[config.mk]
export PLATFORM = asap7
export DESIGN_NAME = rename_reg_file_flat
export DESIGN_NICKNAME = d
export VERILOG_FILES = /design/src/rtl/rename_reg_file_if.sv /design/src/rtl/rename_reg_file.sv /design/src/flat_wrapper.sv
export SDC_FILE = /design/constraint.sdc
export NUM_CORES = 2
export LEC_CHECK = 0
export BUFFER_PORTS_ARGS = -buffer_cell BUFx2_ASAP7_75t_R
export CAP_MARGIN = 30
export CORE_MARGIN = 1
export CORE_UTILIZATION = 57
export CORNER = TC
export DETAILED_ROUTE_END_ITERATION = 6
export PLACE_DENSITY = 0.76
export SKIP_LAST_GASP = 1
export SLEW_MARGIN = 20
export SYNTH_ARGS = -nofsm -noshare
export SYNTH_HDL_FRONTEND = slang
export SYNTH_SLANG_ARGS = --single-unit
export TNS_END_PERCENT = 100
[constraint.sdc]
# times in ps, capacitances in fF
create_clock -name i_clk -period 1530 [get_ports i_clk]
set_clock_uncertainty 20 [all_clocks]
set_input_delay 306 -clock i_clk [delete_from_list [all_inputs] [get_ports i_clk]]
set_output_delay 306 -clock i_clk [all_outputs]
set_load 0.5 [all_outputs]
[src/rtl/rename_reg_file_if.sv]
// Issue/lookup/commit bundle between decoder, issue stage, ROB and the rename register file.
interface rename_reg_file_if #(
   parameter int unsigned NUM_REGS = 32,
   parameter int unsigned DATA_W   = 32,
   parameter int unsigned ROB_ID_W = 4,
   parameter int unsigned NUM_RS   = 2
);
   localparam int unsigned REG_IDX_W = $clog2(NUM_REGS);

   logic                         rdy;

   logic                         id_valid;
   logic                         id_rd_valid;
   logic [REG_IDX_W-1:0]         id_rd;
   logic [ROB_ID_W-1:0]          id_rd_rob_id;
   logic [NUM_RS-1:0]            id_rs_valid;
   logic [NUM_RS*REG_IDX_W-1:0]  id_rs;

   logic                         lk_valid;
   logic [NUM_RS-1:0]            lk_need;
   logic [NUM_RS-1:0]            lk_ready;
   logic [NUM_RS*DATA_W-1:0]     lk_value;
   logic [NUM_RS*ROB_ID_W-1:0]   lk_rob_id;

   logic                         cm_valid;
   logic [REG_IDX_W-1:0]         cm_rd;
   logic [ROB_ID_W-1:0]          cm_rob_id;
   logic [DATA_W-1:0]            cm_value;

   logic                         rollback;
   logic [REG_IDX_W:0]           busy_count;

   modport master (
      output rdy, id_valid, id_rd_valid, id_rd, id_rd_rob_id, id_rs_valid, id_rs,
      output cm_valid, cm_rd, cm_rob_id, cm_value, rollback,
      input  lk_valid, lk_need, lk_ready, lk_value, lk_rob_id, busy_count
   );

   modport slave (
      input  rdy, id_valid, id_rd_valid, id_rd, id_rd_rob_id, id_rs_valid, id_rs,
      input  cm_valid, cm_rd, cm_rob_id, cm_value, rollback,
      output lk_valid, lk_need, lk_ready, lk_value, lk_rob_id, busy_count
   );
endinterface

[src/rtl/rename_reg_file.sv]
// Architectural register file with per-register busy bit + ROB tag and a registered lookup stage.
// Optional feature: define RENAME_RF_COMMIT_BYPASS_EN to forward same-cycle commits to lookups.
module rename_reg_file #(
   parameter int unsigned NUM_REGS = 32,
   parameter int unsigned DATA_W   = 32,
   parameter int unsigned ROB_ID_W = 4,
   parameter int unsigned NUM_RS   = 2
) (
   input logic                  i_clk,
   input logic                  i_rst_n,
   rename_reg_file_if.slave     io_bus
);
   localparam int unsigned REG_IDX_W = $clog2(NUM_REGS);
   localparam int unsigned CNT_W     = REG_IDX_W + 1;

   // Interface unpacking
   logic                         w_rdy;
   logic                         w_id_valid;
   logic                         w_id_rd_valid;
   logic [REG_IDX_W-1:0]         w_id_rd;
   logic [ROB_ID_W-1:0]          w_id_rd_rob_id;
   logic [NUM_RS-1:0]            w_id_rs_valid;
   logic [NUM_RS*REG_IDX_W-1:0]  w_id_rs;
   logic                         w_cm_valid;
   logic [REG_IDX_W-1:0]         w_cm_rd;
   logic [ROB_ID_W-1:0]          w_cm_rob_id;
   logic [DATA_W-1:0]            w_cm_value;
   logic                         w_rollback_in;

   assign w_rdy          = io_bus.rdy;
   assign w_id_valid     = io_bus.id_valid;
   assign w_id_rd_valid  = io_bus.id_rd_valid;
   assign w_id_rd        = io_bus.id_rd;
   assign w_id_rd_rob_id = io_bus.id_rd_rob_id;
   assign w_id_rs_valid  = io_bus.id_rs_valid;
   assign w_id_rs        = io_bus.id_rs;
   assign w_cm_valid     = io_bus.cm_valid;
   assign w_cm_rd        = io_bus.cm_rd;
   assign w_cm_rob_id    = io_bus.cm_rob_id;
   assign w_cm_value     = io_bus.cm_value;
   assign w_rollback_in  = io_bus.rollback;

   // Architectural and rename state
   logic [DATA_W-1:0]    r_regs [NUM_REGS];
   logic [ROB_ID_W-1:0]  r_tag  [NUM_REGS];
   logic [NUM_REGS-1:0]  r_busy;
   logic [NUM_REGS-1:0]  w_busy_d;
   logic [CNT_W-1:0]     w_busy_cnt;

   // Registered lookup outputs
   logic                         r_lk_valid;
   logic [NUM_RS-1:0]            r_lk_need;
   logic [NUM_RS-1:0]            r_lk_ready;
   logic [NUM_RS*DATA_W-1:0]     r_lk_value;
   logic [NUM_RS*ROB_ID_W-1:0]   r_lk_rob_id;
   logic [CNT_W-1:0]             r_busy_count;

   logic [NUM_RS-1:0]            w_lk_ready_d;
   logic [NUM_RS*DATA_W-1:0]     w_lk_value_d;
   logic [NUM_RS*ROB_ID_W-1:0]   w_lk_rob_id_d;

   // Qualified events; rollback squashes the same cycle's issue and lookup but not its commit
   logic w_rollback;
   logic w_issue;
   logic w_commit;
   logic w_clear;
   logic w_lookup;

   assign w_rollback = w_rdy & w_rollback_in;
   assign w_issue    = w_rdy & w_id_valid & w_id_rd_valid & (w_id_rd != '0) & ~w_rollback_in;
   assign w_commit   = w_rdy & w_cm_valid & (w_cm_rd != '0);
   assign w_clear    = w_commit & (r_tag[w_cm_rd] == w_cm_rob_id);
   assign w_lookup   = w_rdy & w_id_valid & ~w_rollback_in;

   // Issue is applied after the clear so a same-rd issue keeps the register renamed
   always_comb begin
      w_busy_d = r_busy;
      if (w_rollback) begin
         w_busy_d = '0;
      end else begin
         if (w_clear) begin
            w_busy_d[w_cm_rd] = 1'b0;
         end
         if (w_issue) begin
            w_busy_d[w_id_rd] = 1'b1;
         end
      end
   end

   always_comb begin
      w_busy_cnt = '0;
      for (int i = 0; i < NUM_REGS; i++) begin
         w_busy_cnt = w_busy_cnt + CNT_W'(w_busy_d[i]);
      end
   end

   // Per-port operand resolution from pre-edge state
   for (genvar p = 0; p < NUM_RS; p++) begin : g_port
      logic [REG_IDX_W-1:0] w_src;
      logic                 w_need;
      logic                 w_src_busy;
      logic [ROB_ID_W-1:0]  w_src_tag;
      logic                 w_is_x0;
      logic                 w_byp;
      logic                 w_ready;

      assign w_src      = w_id_rs[p*REG_IDX_W +: REG_IDX_W];
      assign w_need     = w_id_rs_valid[p];
      assign w_src_busy = r_busy[w_src];
      assign w_src_tag  = r_tag[w_src];
      assign w_is_x0    = (w_src == '0);

`ifdef RENAME_RF_COMMIT_BYPASS_EN
      assign w_byp = w_commit & (w_cm_rd == w_src) & (~w_src_busy | (w_src_tag == w_cm_rob_id));
`else
      assign w_byp = 1'b0;
`endif

      assign w_ready = w_need & (w_is_x0 | w_byp | ~w_src_busy);

      assign w_lk_ready_d[p] = w_ready;

      assign w_lk_value_d[p*DATA_W +: DATA_W] =
         (!w_need || w_is_x0) ? '0         :
         w_byp                ? w_cm_value :
         w_src_busy           ? '0         : r_regs[w_src];

      assign w_lk_rob_id_d[p*ROB_ID_W +: ROB_ID_W] = (w_need && !w_ready) ? w_src_tag : '0;
   end

   always_ff @(posedge i_clk or negedge i_rst_n) begin
      if (!i_rst_n) begin
         for (int i = 0; i < NUM_REGS; i++) begin
            r_regs[i] <= '0;
            r_tag[i]  <= '0;
         end
         r_busy <= '0;
      end else if (w_rdy) begin
         r_busy <= w_busy_d;
         if (w_commit) begin
            r_regs[w_cm_rd] <= w_cm_value;
         end
         if (w_issue) begin
            r_tag[w_id_rd] <= w_id_rd_rob_id;
         end
      end
   end

   // lk_* data holds between lookups; lk_valid is a single-cycle pulse
   always_ff @(posedge i_clk or negedge i_rst_n) begin
      if (!i_rst_n) begin
         r_lk_valid   <= 1'b0;
         r_lk_need    <= '0;
         r_lk_ready   <= '0;
         r_lk_value   <= '0;
         r_lk_rob_id  <= '0;
         r_busy_count <= '0;
      end else if (w_rdy) begin
         r_lk_valid   <= w_lookup;
         r_busy_count <= w_busy_cnt;
         if (w_lookup) begin
            r_lk_need   <= w_id_rs_valid;
            r_lk_ready  <= w_lk_ready_d;
            r_lk_value  <= w_lk_value_d;
            r_lk_rob_id <= w_lk_rob_id_d;
         end
      end
   end

   assign io_bus.lk_valid   = r_lk_valid;
   assign io_bus.lk_need    = r_lk_need;
   assign io_bus.lk_ready   = r_lk_ready;
   assign io_bus.lk_value   = r_lk_value;
   assign io_bus.lk_rob_id  = r_lk_rob_id;
   assign io_bus.busy_count = r_busy_count;

endmodule

[src/flat_wrapper.sv]
// flat-port wrapper written by rule: the top's interface ports become plain ports
module rename_reg_file_flat 
#(
   parameter int unsigned NUM_REGS = 32,
   parameter int unsigned DATA_W   = 32,
   parameter int unsigned ROB_ID_W = 4,
   parameter int unsigned NUM_RS   = 2
)
  (i_clk, i_rst_n, io_bus_rdy, io_bus_id_valid, io_bus_id_rd_valid, io_bus_id_rd, io_bus_id_rd_rob_id, io_bus_id_rs_valid, io_bus_id_rs, io_bus_cm_valid, io_bus_cm_rd, io_bus_cm_rob_id, io_bus_cm_value, io_bus_rollback, io_bus_lk_valid, io_bus_lk_need, io_bus_lk_ready, io_bus_lk_value, io_bus_lk_rob_id, io_bus_busy_count);
  rename_reg_file_if #(.NUM_REGS(NUM_REGS), .DATA_W(DATA_W), .ROB_ID_W(ROB_ID_W), .NUM_RS(NUM_RS)) io_bus_i ();
  input logic i_clk;
  input logic i_rst_n;
  input wire logic [$bits(io_bus_i.rdy)-1:0] io_bus_rdy;
  input wire logic [$bits(io_bus_i.id_valid)-1:0] io_bus_id_valid;
  input wire logic [$bits(io_bus_i.id_rd_valid)-1:0] io_bus_id_rd_valid;
  input wire logic [$bits(io_bus_i.id_rd)-1:0] io_bus_id_rd;
  input wire logic [$bits(io_bus_i.id_rd_rob_id)-1:0] io_bus_id_rd_rob_id;
  input wire logic [$bits(io_bus_i.id_rs_valid)-1:0] io_bus_id_rs_valid;
  input wire logic [$bits(io_bus_i.id_rs)-1:0] io_bus_id_rs;
  input wire logic [$bits(io_bus_i.cm_valid)-1:0] io_bus_cm_valid;
  input wire logic [$bits(io_bus_i.cm_rd)-1:0] io_bus_cm_rd;
  input wire logic [$bits(io_bus_i.cm_rob_id)-1:0] io_bus_cm_rob_id;
  input wire logic [$bits(io_bus_i.cm_value)-1:0] io_bus_cm_value;
  input wire logic [$bits(io_bus_i.rollback)-1:0] io_bus_rollback;
  output wire logic [$bits(io_bus_i.lk_valid)-1:0] io_bus_lk_valid;
  output wire logic [$bits(io_bus_i.lk_need)-1:0] io_bus_lk_need;
  output wire logic [$bits(io_bus_i.lk_ready)-1:0] io_bus_lk_ready;
  output wire logic [$bits(io_bus_i.lk_value)-1:0] io_bus_lk_value;
  output wire logic [$bits(io_bus_i.lk_rob_id)-1:0] io_bus_lk_rob_id;
  output wire logic [$bits(io_bus_i.busy_count)-1:0] io_bus_busy_count;
  assign io_bus_i.rdy = io_bus_rdy;
  assign io_bus_i.id_valid = io_bus_id_valid;
  assign io_bus_i.id_rd_valid = io_bus_id_rd_valid;
  assign io_bus_i.id_rd = io_bus_id_rd;
  assign io_bus_i.id_rd_rob_id = io_bus_id_rd_rob_id;
  assign io_bus_i.id_rs_valid = io_bus_id_rs_valid;
  assign io_bus_i.id_rs = io_bus_id_rs;
  assign io_bus_i.cm_valid = io_bus_cm_valid;
  assign io_bus_i.cm_rd = io_bus_cm_rd;
  assign io_bus_i.cm_rob_id = io_bus_cm_rob_id;
  assign io_bus_i.cm_value = io_bus_cm_value;
  assign io_bus_i.rollback = io_bus_rollback;
  assign io_bus_lk_valid = io_bus_i.lk_valid;
  assign io_bus_lk_need = io_bus_i.lk_need;
  assign io_bus_lk_ready = io_bus_i.lk_ready;
  assign io_bus_lk_value = io_bus_i.lk_value;
  assign io_bus_lk_rob_id = io_bus_i.lk_rob_id;
  assign io_bus_busy_count = io_bus_i.busy_count;
  rename_reg_file #(.NUM_REGS(NUM_REGS), .DATA_W(DATA_W), .ROB_ID_W(ROB_ID_W), .NUM_RS(NUM_RS)) u_core (.i_clk(i_clk), .i_rst_n(i_rst_n), .io_bus(io_bus_i));
endmodule
==> run summary <==
Status -> finished, violations left
Failing checks -> max-slew violations
Top-area cell type share of the netlist area -> 40.69%
Setup Total Neg Slack -> 0 ps
Clock latency on the worst-skew pair -> 102 ps
Worst EP arrival -> 1484 ps
Total grt overflow -> 0
Maximum VDD drop -> 1.453 mV
Hold path cells -> 1
Final Hold Vio Count -> 0
Cells after Synth -> 9,012
IO Port Bufs -> 151
Num rows -> 165
Synthesized area -> 1147 um2
Pint -> 2.047 mW
DRC -> 0
Starting DRT DRC Count -> 3,138
Total track usage -> 17.69%
N_diodes -> 0
Seq/Total Area, Yosys -> 40.69%
Switching share of power -> 30.40%
Total of warnings raised by yosys -> 1
Adder-cell share of the synthesized area -> 0.4552%
Final Max Tran Viols -> 69
Dpl cell area -> 1175 um2
Routability cong. -> 0.6133
Share of layout cells above drive strength 1 -> 20.56%
Largest family of logic cells by synthesized area -> compound AO/OA/AOI/OAI gates
Die height -> 46.85 um
Antenna-violating nets left -> 0
Post-CTS Setup Repair Bufs -> 0
Largest cells by area after synthesis -> DFFASRHQNx1 41%, OA211x2 12%, AO21x1 10%
Post-synth ARST share -> 100.0%
Nets@finish -> 9,832
Resized Gates After CTS -> 0
Num ports -> 152
Period minus WS final -> 1428 ps
Number of CTS-inserted buffers -> 71
Tcrit/Tclk final -> 93.36%
Simple-gate share of the synthesized area -> 24.23%
Design Area, Final -> 1220 um2
Post-DP HPWL -> 18.90 mm
Area growth, synth to finish -> 6.407%
Largest net degree at the start of global routing -> 156
Pwr dens -> 2411 nW/um2
Gate power share -> 27.0%
Crit start category -> input port
Worst slew margin relative to its limit -> -13.45%
Flops & latches, synth -> 1,231
NetSw -> 0.8945 mW
Most common cell after layout, fill and taps aside -> AO21x1
Hold buffers post-CTS -> 0
Drt pass-1 iters -> 6
Synth area leader -> DFFASRHQNx1
Final setup viols -> 0
Clock Tree Buf Depth -> 3
CTS sink cnt -> 1,231
Root Buffer Master -> BUFx16f
H-tree levels -> 3
# Max-Cap Violations -> 0
Compound-Gate Fraction of Synth Area -> 25.59%
Vias in the first global route -> 77,650
Seq pwr share -> 42.6%
Reg2Reg Depth -> 27
Worst hold path type -> flop to flop
CTS tree -> done
Core region area -> 1997 um2
DIE WIDTH -> 46.85 um
RSZ-0062 raised after global routing -> false
Max Freq -> 700.1 MHz
Critical Path Fanout Max -> 25
Library cells used by synthesis -> 38
DIE AREA -> 2195 um2
Initial core utilization -> 57.43%
Leakage -> 842.9 nW
First-pass GRT wire length -> 47.94 mm
Syn_area_per_cell -> 0.1273 um2
Share of total power in the clock network -> 30.4%
CP required -> 1585 ps
WL final -> 33.55 mm
Top_reg_cell synth -> DFFASRHQNx1
Most frequent cells in the layout -> 1,327 x AO21x1, 1,231 x DFFASRHQNx1, 1,231 x TIEHIx1, 1,164 x OA211x2, 1,128 x NAND2x1
DR vias/cell -> 8.903
Critical path endpoint category -> flop
Xor and xnor fraction of the mapped netlist area -> 0.1271%
Hold Slack -> 39.24 ps
DR vias -> 90,860
Setup CP Type -> input port to flop
Actual slew at the worst max-slew pin -> 363.0 ps
Clk slew on worst S/H paths -> 17 ps
Per-cell routed wire length -> 3.287 um
[flip-flops by register name, summed over array words and instances, names as in the netlist]
signal and count:
u_core.r_regs 992, u_core.r_tag 124, u_core.io_bus.lk_value 64, u_core.r_busy 32
u_core.io_bus.lk_rob_id 8, u_core.io_bus.busy_count 6, u_core.io_bus.lk_need 2, u_core.io_bus.lk_ready 2
u_core.io_bus.lk_valid 1
[cell usage after synthesis (2+ instances only)]
cell and instances:
INVx1 821, FAx1 23, INVx2 2, AO21x1 1327, NOR2x1 1105, AO22x1 13
MAJx2 4, OA211x2 1164, OR4x1 4, AO221x1 6, NAND2x1 1128, AOI21x1 36
AND5x1 5, XOR2x2 4, OR5x1 6, BUFx6f 3, XNOR2x2 4, AO32x1 77
AND4x1 22, OR2x2 5, AOI211x1 4, AND3x1 163, BUFx2 844, DFFASRHQNx1 1231
OA21x2 229, AND2x2 156, BUFx12f 4, BUFx3 29, OAI22x1 7, OR3x1 573
BUFx4f 3, OAI21x1 4
[logic make-up after synthesis]
family                     count (synthesis)
AOI/OAI and AO/OA                       2869
other                                      1
buffers and inverters                   1707
adders and majority gates                 27
DFF                                     1231
and+or+nand+nor                         3168
xor gates and xnor gates                   9
[area by class of cell]
type	count	area, um2
clock buffers	111	36.90
clock inverters	15	1.516
fillers	10280	776.5
inverters	824	36.45
multi-input cells	6073	578.1
flip-flops and latches	1231	466.6
well taps	413	12.04
tie cells	1231	53.84
repair buffers	308	34.77
[routing by layer]
| layer | up-vias | global-route usage [%] | part of all wire [%] | wire, um |
|---|---|---|---|---|
| M7 | - | 0.05008 | 0.033 | 11 |
| M6 | 5 | 0.08411 | 0.20 | 66 |
| M5 | 47 | 3.955 | 3.3 | 1106 |
| M4 | 794 | 6.614 | 20 | 6811 |
| M3 | 9583 | 35.67 | 48 | 16040 |
| M2 | 49820 | 40.76 | 28 | 9510 |
| M1 | 30610 | - | - | - |
[final timing paths]
path,endpoint,start,slack (ps)
max in group asynchronous,u_core.r_regs[650],i_rst_n,971
max,u_core.io_bus.busy_count[4],io_bus_cm_rd[0],102
min,u_core.io_bus.lk_need[0],u_core.io_bus.lk_need[0],39
min reg2reg,u_core.io_bus.lk_need[0],u_core.io_bus.lk_need[0],39
min in group asynchronous,u_core.r_regs[705],i_rst_n,191
max reg2reg,u_core.io_bus.busy_count[4],u_core.r_tag[104],370
[power by group through the flow]
stage               clock network [mW]  logic, mW  registers (mW)
global placement                     0      0.763            1.27
global route                     0.918      0.828            1.26
CTS                              0.890      0.779            1.25
detailed placement                   0      0.775            1.27
finish                           0.894      0.796            1.25
floorplan                            0      0.683            1.25
[critical path, stage by stage]
cell and delay (ps):
BUFx2 47, INVx1 72, AND2x2 48, AO32x1 37, OR5x1 59, AO221x1 39
OAI22x1 24, NOR2x1 68, BUFx3 55, AOI21x1 18, OA21x2 29, FAx1 68
INVx1 21, FAx1 40, FAx1 103, XOR2x2 54, FAx1 42, INVx1 21
FAx1 40, INVx1 20, FAx1 77, INVx1 25, FAx1 32, MAJx2 39
MAJx2 30, NAND2x1 11, AO21x1 17, AO32x1 23
[stage by stage]
| stage | utilization [%] | power [mW] | setup WS (ps) | std cells |
|---|---|---|---|---|
| global placement | 58.76 | 2.030 | 59.05 | 10060 |
| CTS | 60.75 | 2.920 | 153.2 | 10190 |
| global route | 61.11 | 3.008 | 88.52 | 10210 |
| finish | 61.11 | 2.942 | 101.6 | 10210 |
| detailed placement | 58.82 | 2.044 | 40.64 | 10060 |
| floorplan | - | 1.934 | 269.2 | 10240 |
Note: power is estimated with default switching activity, not from simulation.
